File: config.mk
export PLATFORM = ihp-sg13g2
export DESIGN_NAME = uart_tx_fifo
export DESIGN_NICKNAME = d
export VERILOG_FILES = /design/src/rtl/uart_tx_fifo.sv
export SDC_FILE = /design/constraint.sdc
export NUM_CORES = 1
export LEC_CHECK = 0
export BUFFER_PORTS_ARGS = -buffer_cell sg13g2_buf_2
export CORE_MARGIN = 24
export CORE_UTILIZATION = 45
export DETAILED_ROUTE_END_ITERATION = 8
export GPL_TIMING_DRIVEN = 0
export PLACE_DENSITY = 0.61
export SLEW_MARGIN = 20
export SYNTH_ARGS = -nofsm -noshare
export SYNTH_HDL_FRONTEND = slang
export SYNTH_SLANG_ARGS = --single-unit
File: constraint.sdc
create_clock -name clk_i -period 4.3 [get_ports clk_i]
set_input_delay 0.645 -clock clk_i [delete_from_list [all_inputs] [get_ports clk_i]]
set_output_delay 0.645 -clock clk_i [all_outputs]
set_load 0.01 [all_outputs]
File: src/rtl/uart_tx_fifo.sv
// FIFO-buffered UART transmitter: runtime prescale/parity/stop selection and line break.
// Frame config is captured when a word (or a break) starts, so mid-frame changes wait for the next frame.
module uart_tx_fifo #(
  parameter int DATA_BITS  = 8,
  parameter int FIFO_DEPTH = 16,
  parameter int PRESCALE_W = 16
) (
  input  logic                          clk_i,
  input  logic                          rstn_i,
  input  logic [PRESCALE_W-1:0]         prescale_i,
  input  logic [1:0]                    parity_i,
  input  logic                          stop2_i,
  input  logic                          break_i,
  input  logic [DATA_BITS-1:0]          s_axis_tdata,
  input  logic                          s_axis_tvalid,
  output logic                          s_axis_tready,
  output logic                          txd_o,
  output logic                          busy_o,
  output logic [$clog2(FIFO_DEPTH):0]   level_o
);
  localparam int AW = $clog2(FIFO_DEPTH);
  localparam int CW = AW + 1;
  localparam int TW = PRESCALE_W + 3;
  localparam int BW = 4;

  typedef enum logic [2:0] {
    S_IDLE, S_START, S_DATA, S_PARITY, S_STOP, S_BREAK, S_MARK
  } state_e;

  typedef struct packed {
    logic [PRESCALE_W-1:0] presc;
    logic [1:0]            parity;
    logic                  stop2;
  } cfg_t;

  state_e                 state_q, state_d;
  cfg_t                   cfg_q, cfg_d, cfg_in;
  logic [DATA_BITS-1:0]   shift_q, shift_d;
  logic                   par_q, par_d;
  logic [TW-1:0]          timer_q, timer_d;
  logic [TW-1:0]          reload_cur, reload_new;
  logic [BW-1:0]          bit_q, bit_d, brk_last;
  logic                   min_q, min_d;
  logic                   txd_q, txd_d;
  logic                   busy_q, busy_d;
  logic                   rdy_q, rdy_d;
  logic [CW-1:0]          count_q, count_d;
  logic [AW-1:0]          wr_q, wr_d, rd_q, rd_d;
  logic [DATA_BITS-1:0]   mem_q [FIFO_DEPTH];
  logic [DATA_BITS-1:0]   head;
  logic                   push, pop, tick;

  // prescale of 0 behaves as 1 so a bit is never shorter than 8 clocks
  always_comb begin
    cfg_in        = '0;
    cfg_in.presc  = (prescale_i == '0) ? PRESCALE_W'(1) : prescale_i;
    cfg_in.parity = parity_i;
    cfg_in.stop2  = stop2_i;
  end

  assign reload_new = {cfg_in.presc, 3'b000} - TW'(1);
  assign reload_cur = {cfg_q.presc, 3'b000} - TW'(1);
  assign tick       = (timer_q == '0);
  // index of the last bit period of a full frame, used as the minimum break length
  assign brk_last   = BW'(DATA_BITS + 1) + BW'(cfg_q.parity != 2'b00) + BW'(cfg_q.stop2);
  assign head       = mem_q[rd_q];

  assign s_axis_tready = rdy_q & (count_q != CW'(FIFO_DEPTH));
  assign push          = s_axis_tvalid & s_axis_tready;
  assign rdy_d         = 1'b1;

  always_comb begin
    state_d = state_q;
    cfg_d   = cfg_q;
    shift_d = shift_q;
    par_d   = par_q;
    bit_d   = bit_q;
    min_d   = min_q;
    timer_d = tick ? reload_cur : timer_q - TW'(1);
    txd_d   = 1'b1;
    pop     = 1'b0;
    case (state_q)
      S_IDLE: begin
        timer_d = reload_new;
        bit_d   = '0;
        min_d   = 1'b0;
        if (break_i) begin
          cfg_d   = cfg_in;
          state_d = S_BREAK;
        end else if (count_q != '0) begin
          pop     = 1'b1;
          cfg_d   = cfg_in;
          shift_d = head;
          case (parity_i)
            2'b01:   par_d = ~^head;
            2'b10:   par_d = ^head;
            default: par_d = 1'b0;
          endcase
          state_d = S_START;
        end
      end
      S_START: begin
        txd_d = 1'b0;
        if (tick) state_d = S_DATA;
      end
      S_DATA: begin
        txd_d = shift_q[0];
        if (tick) begin
          shift_d = shift_q >> 1;
          if (bit_q == BW'(DATA_BITS - 1)) begin
            bit_d   = '0;
            state_d = (cfg_q.parity != 2'b00) ? S_PARITY : S_STOP;
          end else begin
            bit_d = bit_q + BW'(1);
          end
        end
      end
      S_PARITY: begin
        txd_d = par_q;
        if (tick) state_d = S_STOP;
      end
      S_STOP: begin
        if (tick) begin
          if (cfg_q.stop2 && bit_q == '0) bit_d = BW'(1);
          else state_d = S_IDLE;
        end
      end
      S_BREAK: begin
        txd_d = 1'b0;
        // once the minimum is met, release follows break_i without waiting for a bit boundary
        if (min_q) begin
          if (!break_i) begin
            timer_d = reload_cur;
            state_d = S_MARK;
          end
        end else if (tick) begin
          if (bit_q == brk_last) begin
            if (!break_i) state_d = S_MARK;
            else min_d = 1'b1;
          end else begin
            bit_d = bit_q + BW'(1);
          end
        end
      end
      S_MARK: begin
        if (tick) state_d = S_IDLE;
      end
      default: state_d = S_IDLE;
    endcase
  end

  always_comb begin
    count_d = count_q;
    wr_d    = push ? wr_q + AW'(1) : wr_q;
    rd_d    = pop  ? rd_q + AW'(1) : rd_q;
    case ({push, pop})
      2'b10:   count_d = count_q + CW'(1);
      2'b01:   count_d = count_q - CW'(1);
      default: count_d = count_q;
    endcase
    busy_d = (state_d != S_IDLE) || (count_d != '0);
  end

  always_ff @(posedge clk_i) begin
    if (!rstn_i) begin
      state_q <= S_IDLE;
      cfg_q   <= '0;
      shift_q <= '0;
      par_q   <= 1'b0;
      timer_q <= '0;
      bit_q   <= '0;
      min_q   <= 1'b0;
      txd_q   <= 1'b1;
      busy_q  <= 1'b0;
      rdy_q   <= 1'b0;
      count_q <= '0;
      wr_q    <= '0;
      rd_q    <= '0;
    end else begin
      state_q <= state_d;
      cfg_q   <= cfg_d;
      shift_q <= shift_d;
      par_q   <= par_d;
      timer_q <= timer_d;
      bit_q   <= bit_d;
      min_q   <= min_d;
      txd_q   <= txd_d;
      busy_q  <= busy_d;
      rdy_q   <= rdy_d;
      count_q <= count_d;
      wr_q    <= wr_d;
      rd_q    <= rd_d;
    end
  end

  // storage needs no reset; the pointers define what is valid
  always_ff @(posedge clk_i) begin
    if (push) mem_q[wr_q] <= s_axis_tdata;
  end

  assign txd_o   = txd_q;
  assign busy_o  = busy_q;
  assign level_o = count_q;

endmodule

==> flow_summary.ini, run 1 <==
[yosys]
ys_seq_area_share_pct = 52.0
yosysTopAreaCellShare_pct = 52.0
ys_top_cells_by_area = dfrbpq_1, mux2_1, mux4_1
syn_area_sq_um = 19100
ys_types = 38
synth_area_leader_cell = dfrbpq_1
yosysWarningCount = 1
synthFlopType = dfrbpq_1
ys_seq_elements = 203
syn_area_per_cell_sq_um = 20.2
synthCells = 948

[sta]
worst_pin_slew_ns = 0.642
relSlewSlack_pct = 74.4
tns_ns = 0
setup_viol = 0
layout_min_cycle_time_ns = 2.33
finalMaxSlewViolations = 0
fin_skew_ns = 0.00797
hold_viol_final = 0
worst_slack_ns = 1.97
drv_fanout = 0
clock.fmax_mhz = 430
post-route-period-util_pct = 54.1
rsz0062_at_grt = false

[floorplan]
n_tap_cell = 0
io-pin-count = 39
coreArea_sq_um = 41300
die_w_um = 254
initial_utilization_pct = 46.4
rows = 53
die-area_sq_um = 64600
die_h_um = 254

[layout]
nets = 1282
diodes = 0
syn2layout_area_growth_pct = 18.0
most-common-layout-cells = dfrbpq_1, tiehi, mux2_1
nFillCells = 2208
drive_above_1_share_pct = 9.27

[grt]
grtUsageTotal_pct = 7.33
antenna_found_initial = 0
grt_pass1_vias = 7818
grt-ovfl-total = 0
grt_start_max_net_pins = 9
grt_pass1_wl_um = 54800

[detailed_routing]
metal2_length_um = 19500
via_count = 7368
vias_per_cell = 5.88
drc = 0
top_layer = Metal5
wl_metal3_um = 15500
drt_first_pass_iters = 4
drt_iter0_markers = 358
wl_per_cell_um = 28.7
routed_wl_um = 35900
postRouteAntennaNets = 0
dr_wl_metal4_um = 887

[worst_setup_path]
slowest_stage = buf_1
critPathKind = reg2reg
critPathArrivalTime_ns = 2.50
worst-path-max-fanout = 8
cp_slowest_stage_delay_ns = 0.39
critPathLaunchType = flip-flop
end_kind = flip-flop
path_common_cell = xnor2_1
crit_chain = buf_2 -> buf_4 -> buf_1 -> mux4_1 -> a22oi_1 -> nand2_1 -> xnor2_1 -> xnor2_1 -> xnor2_1 -> mux2_1 -> a21oi_1
cp_data_required_time_ns = 4.48

[clock_network]
numCtsBuffers = 31
h-tree-depth = 2
cts_tree = built
hold_buffers = 0
cts_root_buf = buf_8
postCtsSetupRepairBufs = 0
clk_latency_ns = 0.30
cts_buffer_depth = 3
clkTransAtPathRegs_ns = 0.03
cts_resized = 0
cts_sinks = 203

[power_and_ir_drop]
leakagePower_uw = 1.29
powerDensity_nw_per_um2 = 273
power.total_uw = 6170
vdd_ir_drop_max_mv = 6.73

[run_status]
status = finished clean

[place]
dp_hpwl_um = 26400
portBuffers = 27
gp_congestion = 0.486
pre_cts_ws_ns = 1.93

[hold_path]
worstHoldPathType = reg2reg

[run]
cap_violations = 0
## critical path, delay by kind of cell, from the launching register on
family | cells | cell delay [ns]
buffers and inverters | 3 | 0.69
multiplexers | 2 | 0.53
XOR/XNOR | 3 | 0.41
AO/OA/AOI/OAI | 2 | 0.20
AND/OR/NAND/NOR | 1 | 0.20
flip-flops | 1 | 0.17
## logic make-up after synthesis
group | synth area share (%)
AOI/OAI and AO/OA | 7.45
DFF | 52.0
xor gates and xnor gates | 3.49
other | 0.0379
muxes | 18.7
and+or+nand+nor | 13.2
buffers and inverters | 5.13
## report_power, final
part / switching, uW / internal (uW)
Sequential: 121 / 2960
Clock: 554 / 1060
Combinational: 753 / 722
## cells in the mapped netlist, drive strengths merged, types with 26 or more instances
cell type	count
o21ai	49
a22oi	26
nand2	57
buf	93
nand2b	35
xnor2	33
mux2	130
mux4	32
dfrbpq	203
nor2	69
a21oi	56
nor2b	28
## per-stage QoR
step	hold WS (ns)	area, sq um	instances	util (%)
finish	0.306	22600	1252	54.7
floorplan	0.281	20600	1150	-
global route	0.324	22600	1252	54.7
global placement	0.293	20800	1177	50.5
CTS	0.314	22600	1252	54.7
detailed placement	0.306	21100	1218	51.3
## layout make-up
type / instances / area, sq um / area share (%)
Buffer: 93 / 878 / 3.89
Clock buffer: 34 / 1430 / 6.35
Inverter: 19 / 103 / 0.458
Multi-Input combinational cell: 632 / 8200 / 36.3
Sequential cell: 203 / 9940 / 44.0
Tie cell: 203 / 1470 / 6.53
Timing Repair Buffer: 68 / 543 / 2.40
## flip-flops by register name, indices dropped and copies added (netlist names), 3 cells and up, named ones only
| register | cells |
|---|---|
| mem_q | 128 |
| cfg_q | 19 |
| timer_q | 19 |
| shift_q | 8 |
| level_o | 5 |
| bit_q | 4 |
| rd_q | 4 |
| wr_q | 4 |
| state_q | 3 |
## routing by layer
| metal | vias to the layer above | global-route usage [%] |
|---|---|---|
| Metal5 | - | 0 |
| Metal3 | 105 | 11.3 |
| Metal1 | 3913 | - |
| Metal4 | 2 | 0.133 |
| Metal2 | 3348 | 18.6 |
## worst paths after layout
path / slack, ns / to / start / cells past startpoint
worst max-delay path: 1.97 / par_q$_SDFFE_PN0P_ / flip-flop / 11
worst min-delay path: 0.31 / cfg_q[2]$_SDFFE_PN0P_ / cfg_q[2]$_SDFFE_PN0P_ / 2
worst max register to register: 1.97 / par_q$_SDFFE_PN0P_ / flip-flop / 11
worst min register to register: 0.31 / cfg_q[2]$_SDFFE_PN0P_ / cfg_q[2]$_SDFFE_PN0P_ / 2
Power figures use the tool's default switching activity.
==> run 2, diff against run 1 <==
- ABC_AREA: not set -> 1
- clock period: 4.3 -> 2.3 ns (I/O delays scaled with it)
==> flow_summary.ini, run 2 <==
[run_status]
status = finished clean

[layout]
mostFrequentLayoutCell = o21ai_1
syn2layout_area_growth_pct = 21.4
reg_top3 = mem_q x128, cfg_q x19, timer_q x19
instances_no_fill = 1678
drive_above_1_share_pct = 7.27
diodes = 0
nets = 1708
most-common-layout-cells = o21ai_1, nand2_1, tiehi
top_register = mem_q
largest_reg_flops = 128

[floorplan]
n_tap_cell = 0
die_w_um = 254
die-area_sq_um = 64600
rows = 53
io-pin-count = 39
initial_utilization_pct = 46.3
coreArea_sq_um = 41300
die_h_um = 254

[worst_setup_path]
slowest_stage = buf_2
cp.buffers_inverters = 5
crit_chain = buf_1 -> buf_1 -> buf_4 -> buf_1 -> buf_2 -> o21ai_1 -> nand3_1 -> nand3_1 -> nand2_1 -> xnor2_1 -> xnor2_1 -> xnor2_1 -> a21oi_1 -> nand3b_1 -> a21oi_1
r2r_slack_ns = 0.13
cp_data_required_time_ns = 2.47
critPathLaunchType = flip-flop
cp_slowest_stage_delay_ns = 0.19
r2r_cells = 15
reg2reg_to = par_q$_SDFFE_PN0P_
cp_top_family = buffers and inverters
critPathArrivalTime_ns = 2.34
critPathKind = reg2reg
end_kind = flip-flop
worst-path-max-fanout = 8

[sta]
relSlewSlack_pct = 76.3
finalMaxSlewViolations = 0
fin_skew_ns = 0.0117
post-route-period-util_pct = 94.3
worst_pin_slew_ns = 0.593
rsz0062_at_grt = true
hold_viol_final = 0
setup_viol = 0
drv_fanout = 0
clock.fmax_mhz = 461
layout_min_cycle_time_ns = 2.17

[detailed_routing]
wl_per_cell_um = 26.6
routed_wl_um = 44600
drt_iter0_markers = 586
via_count = 9824
vias_per_cell = 5.85
drt_first_pass_iters = 5
drc = 0
postRouteAntennaNets = 0

[place]
place_inst = 1611
portBuffers = 38
gp_congestion = 0.516
dp_hpwl_um = 34800

[grt]
grtUsageTotal_pct = 9.01
grt_pass1_vias = 9670
grt-ovfl-total = 0
grt_start_max_net_pins = 9
grt_pass1_wl_um = 67000
antenna_found_initial = 0

[yosys]
ys_top_cells_by_area = dfrbpq_1, o21ai_1, nand2_1
syn_area_per_cell_sq_um = 14.6
ys_types = 28
synthFlopType = dfrbpq_1
synthTopCellsByCount = o21ai_1, nand2_1, dfrbpq_1, a21oi_1, inv_1
synth_most_common_cell = o21ai_1
synthCells = 1305
synth_area_leader_cell = dfrbpq_1
ys_seq_elements = 203
yosysTopAreaCellShare_pct = 52.0
syn_area_sq_um = 19100
ys_seq_area_share_pct = 52.0
yosysWarningCount = 1

[power_and_ir_drop]
pwr-share-clk_pct = 26.7
leakagePower_uw = 1.22
p_sw_share_pct = 25.3
p_sw_uw = 2880
power.total_uw = 11400
powerDensity_nw_per_um2 = 490
p_comb_share_pct = 22.4
p_int_uw = 8500
seq_power_share_pct = 50.9
vdd_ir_drop_max_mv = 29.2

[clock_network]
cts_buffer_depth = 3
h-tree-depth = 2
numCtsBuffers = 31
cts_tree = built
cts_root_buf = buf_8
cts_sinks = 203
clkTransAtPathRegs_ns = 0.03
hold_buffers = 0
clk_latency_ns = 0.30

[hold_path]
whs_path_depth = 1
hold_end = rdy_q$_DFF_P_
worstHoldStart = rstn_i
worstHoldPathType = in2reg

[run]
cap_violations = 0
==> run 2: cell types whose count changed after synthesis, sizes merged, moves of 15 or more <==
cell and change:
inv +116, nand2 +163, mux4 -32, buf -17, a21oi +96, o21ai +181, nand2b -15, mux2 -130
nand3 +57
==> run 2: worst reg2reg max path: cells and delay by family, from the launching register on <==
kind	cells	stage delay (ns)
buffers and inverters	5	0.76
flip-flops	1	0.17
AO/OA/AOI/OAI	3	0.24
XOR/XNOR	3	0.42
AND/OR/NAND/NOR	4	0.44
==> run 2: how the worst max path moves through the flow <==
| stage | to | slack [ns] | cells past startpoint |
|---|---|---|---|
| after floorplan | timer_q[17]$_SDFF_PN0_ | 0.32 | 17 |
| after global placement | timer_q[14]$_SDFF_PN0_ | -0.14 | 12 |
| after detailed placement | shift_q[5]$_SDFFE_PN0P_ | -0.43 | 17 |
| after CTS | par_q$_SDFFE_PN0P_ | 0.0002 | 14 |
| after global routing | par_q$_SDFFE_PN0P_ | -0.03 | 15 |
| final | par_q$_SDFFE_PN0P_ | 0.13 | 15 |
==> run 2: logic make-up after synthesis <==
| group | after synthesis | synth area share (%) |
|---|---|---|
| simple gates | 458 | 19.4 |
| xor+xnor | 36 | 2.73 |
| buf+inv | 211 | 6.85 |
| flops | 203 | 52.0 |
| other cells | 1 | 0.0380 |
| compound gates | 396 | 19.0 |
==> run 2: metrics by stage <==
step / setup TNS, ns / setup WS (ns) / utilization (%) / instance area, sq um / hold slack (ns)
floorplan: 0 / 0.317 / - / 20600 / 0.257
global placement: -1.41 / -0.135 / 50.7 / 20900 / 0.277
detailed placement: -6.59 / -0.427 / 51.9 / 21400 / 0.281
CTS: 0 / 0.000180 / 55.8 / 23000 / 0.110
global route: -0.0617 / -0.0253 / 56.2 / 23200 / 0.0992
finish: 0 / 0.130 / 56.2 / 23200 / 0.138
==> run 2: metal layers <==
metal   wire length [um]  global-route usage [%]
Metal2             22800                    22.9
Metal5                42                       0
Metal4              3710                    1.11
Metal3             18000                    13.1
==> run 2: timing repair <==
item | 4_1_cts | 5_1_grt
setup buffers | 19 | 14
setup endpoints to repair | 29 | 21
pin swaps | 8 | 18
gates resized for setup | 11 | 28
==> run 2: area by class of cell <==
| type | instances | area [sq um] |
|---|---|---|
| Buffer | 76 | 570 |
| Clock buffer | 34 | 1430 |
| Fill cell | 2393 | 18100 |
| Inverter | 135 | 748 |
| Multi-Input combinational cell | 890 | 7900 |
| Sequential cell | 203 | 9950 |
| Tie cell | 203 | 1470 |
| Timing Repair Buffer | 137 | 1130 |
==> run 2: power by group through the flow <==
stage / clock [uW] / combinational, uW / sequential, uW
2_1_floorplan: 0 / 1680 / 5770
3_3_place_gp: 0 / 2250 / 5820
3_5_place_dp: 0 / 2380 / 5820
4_1_cts: 3060 / 2450 / 5790
5_1_grt: 3200 / 2860 / 5830
6_report: 3040 / 2550 / 5790
==> run 3, diff against run 2 <==
- CORE_MARGIN: 24 -> not set
- SLEW_MARGIN: 20 -> not set
==> flow_summary.ini, run 3 (same netlist as run 2, synthesis figures left out) <==
[floorplan]
die_h_um = 241
n_tap_cell = 0
coreArea_sq_um = 41900
initial_utilization_pct = 45.6
die_w_um = 241
die-area_sq_um = 58100
rows = 54
io-pin-count = 39

[sta]
hold_viol_final = 0
finalMaxSlewViolations = 0
worst_pin_slew_ns = 0.576
hold-worst-slack_ns = 0.136
fin_skew_ns = 0.0118
clock.fmax_mhz = 456
setup_viol = 0
relSlewSlack_pct = 77.0
drv_fanout = 0
post-route-period-util_pct = 95.3
worst_slack_ns = 0.108
layout_min_cycle_time_ns = 2.19
rsz0062_at_grt = true

[worst_setup_path]
slowest_stage = dfrbpq_1
worst-path-max-fanout = 8
critPathLaunchType = flip-flop
cp.buffers_inverters = 5
critPathArrivalTime_ns = 2.37
crit_chain = buf_1 -> buf_2 -> buf_4 -> buf_2 -> buf_4 -> o21ai_1 -> nand3_1 -> nand3_1 -> nand2_1 -> xor2_1 -> xnor2_1 -> xnor2_1 -> a21oi_1 -> nand3b_1 -> a21oi_1
cp_data_required_time_ns = 2.47
critPathKind = reg2reg
cp_top_family = buffers and inverters
end_kind = flip-flop
cp_slowest_stage_delay_ns = 0.17

[power_and_ir_drop]
leakagePower_uw = 1.24
powerDensity_nw_per_um2 = 491
vdd_ir_drop_max_mv = 6.17

[clock_network]
h-tree-depth = 2
numCtsBuffers = 31
cts_sinks = 203
hold_buffers = 0
cts_tree = built
clk_latency_ns = 0.30
cts_buffer_depth = 3
clkTransAtPathRegs_ns = 0.03
cts_root_buf = buf_8

[layout]
nets = 1758
syn2layout_area_growth_pct = 24.0
drive_above_1_share_pct = 7.93
top_register = mem_q
instances_no_fill = 1728
mostFrequentLayoutCell = o21ai_1
diodes = 0
fin_util_pct = 56.5
most-common-layout-cells = o21ai_1, nand2_1, tiehi
largest_reg_flops = 128
reg_top3 = mem_q x128, cfg_q x19, timer_q x19
nFillCells = 2403

[place]
gp_congestion = 0.448
dp_hpwl_um = 35100
portBuffers = 38
pre_cts_ws_ns = -0.602
place_inst = 1611

[detailed_routing]
drc = 0
via_count = 10200
vias_per_cell = 5.89
dr_wl_metal4_um = 3640
metal2_length_um = 25400
wl_per_cell_um = 27.0
wl_metal3_um = 17700
drt_first_pass_iters = 5
routed_wl_um = 46700
postRouteAntennaNets = 0
drt_iter0_markers = 646

[run_status]
status = finished clean

[run]
cap_violations = 0

[grt]
grt_pass1_vias = 9668
grtUsageTotal_pct = 10.5
antenna_found_initial = 0
grt_start_max_net_pins = 9
grt_pass1_wl_um = 69400
grt-ovfl-total = 0

[hold_path]
worstHoldPathType = in2reg
-- run 3: stage by stage --
stage | setup TNS, ns | instance area, sq um | total power, uW
4_1_cts | 0 | 23300 | 11400
3_3_place_gp | -4.82 | 20900 | 8090
3_5_place_dp | -12.17 | 21400 | 8260
6_report | 0 | 23700 | 11600
5_1_grt | -0.371 | 23700 | 12100
2_1_floorplan | 0 | 20600 | 7450
-- run 3: layout make-up --
cell class / count / area, sq um / share of cell area, %
Clock buffer: 34 / 1430 / 6.05
Inverter: 135 / 744 / 3.14
Buffer: 75 / 575 / 2.43
Multi-Input combinational cell: 890 / 7940 / 33.5
Tie cell: 203 / 1470 / 6.22
Timing Repair Buffer: 188 / 1590 / 6.72
Sequential cell: 203 / 9950 / 42.0
-- run 3: path summary, 6_finish.rpt --
kind	startpoint	to	slack (ns)	cells after the start
setup reg to reg	flip-flop	par_q$_SDFFE_PN0P_	0.11	15
hold reg to reg	mem_q[5][0]$_DFFE_PP_	mem_q[5][0]$_DFFE_PP_	0.29	2
hold / removal	rstn_i	rdy_q$_DFF_P_	0.14	1
setup / recovery	flip-flop	par_q$_SDFFE_PN0P_	0.11	15
-- run 3: report_power, final --
group	total, uW	switching [uW]	internal [uW]
clock	3050	1070	1980
sequential	5820	258	5560
combinational	2770	1670	1100
total	11600	3000	8630
-- run 3: what timing repair did --
item	in CTS	in global routing
pin swaps	10	21
setup endpoints to repair	34	36
setup buffers	58	40
gates resized for setup	21	36
-- run 3: routing by layer --
metal   up-vias  global-route usage (%)  share of wire, %
Metal1     5142                       -                 -
Metal2     4654                    28.3                54
Metal3      386                    14.2                38
Metal4        4                    1.14               7.8
Metal5        -                       0            0.0064
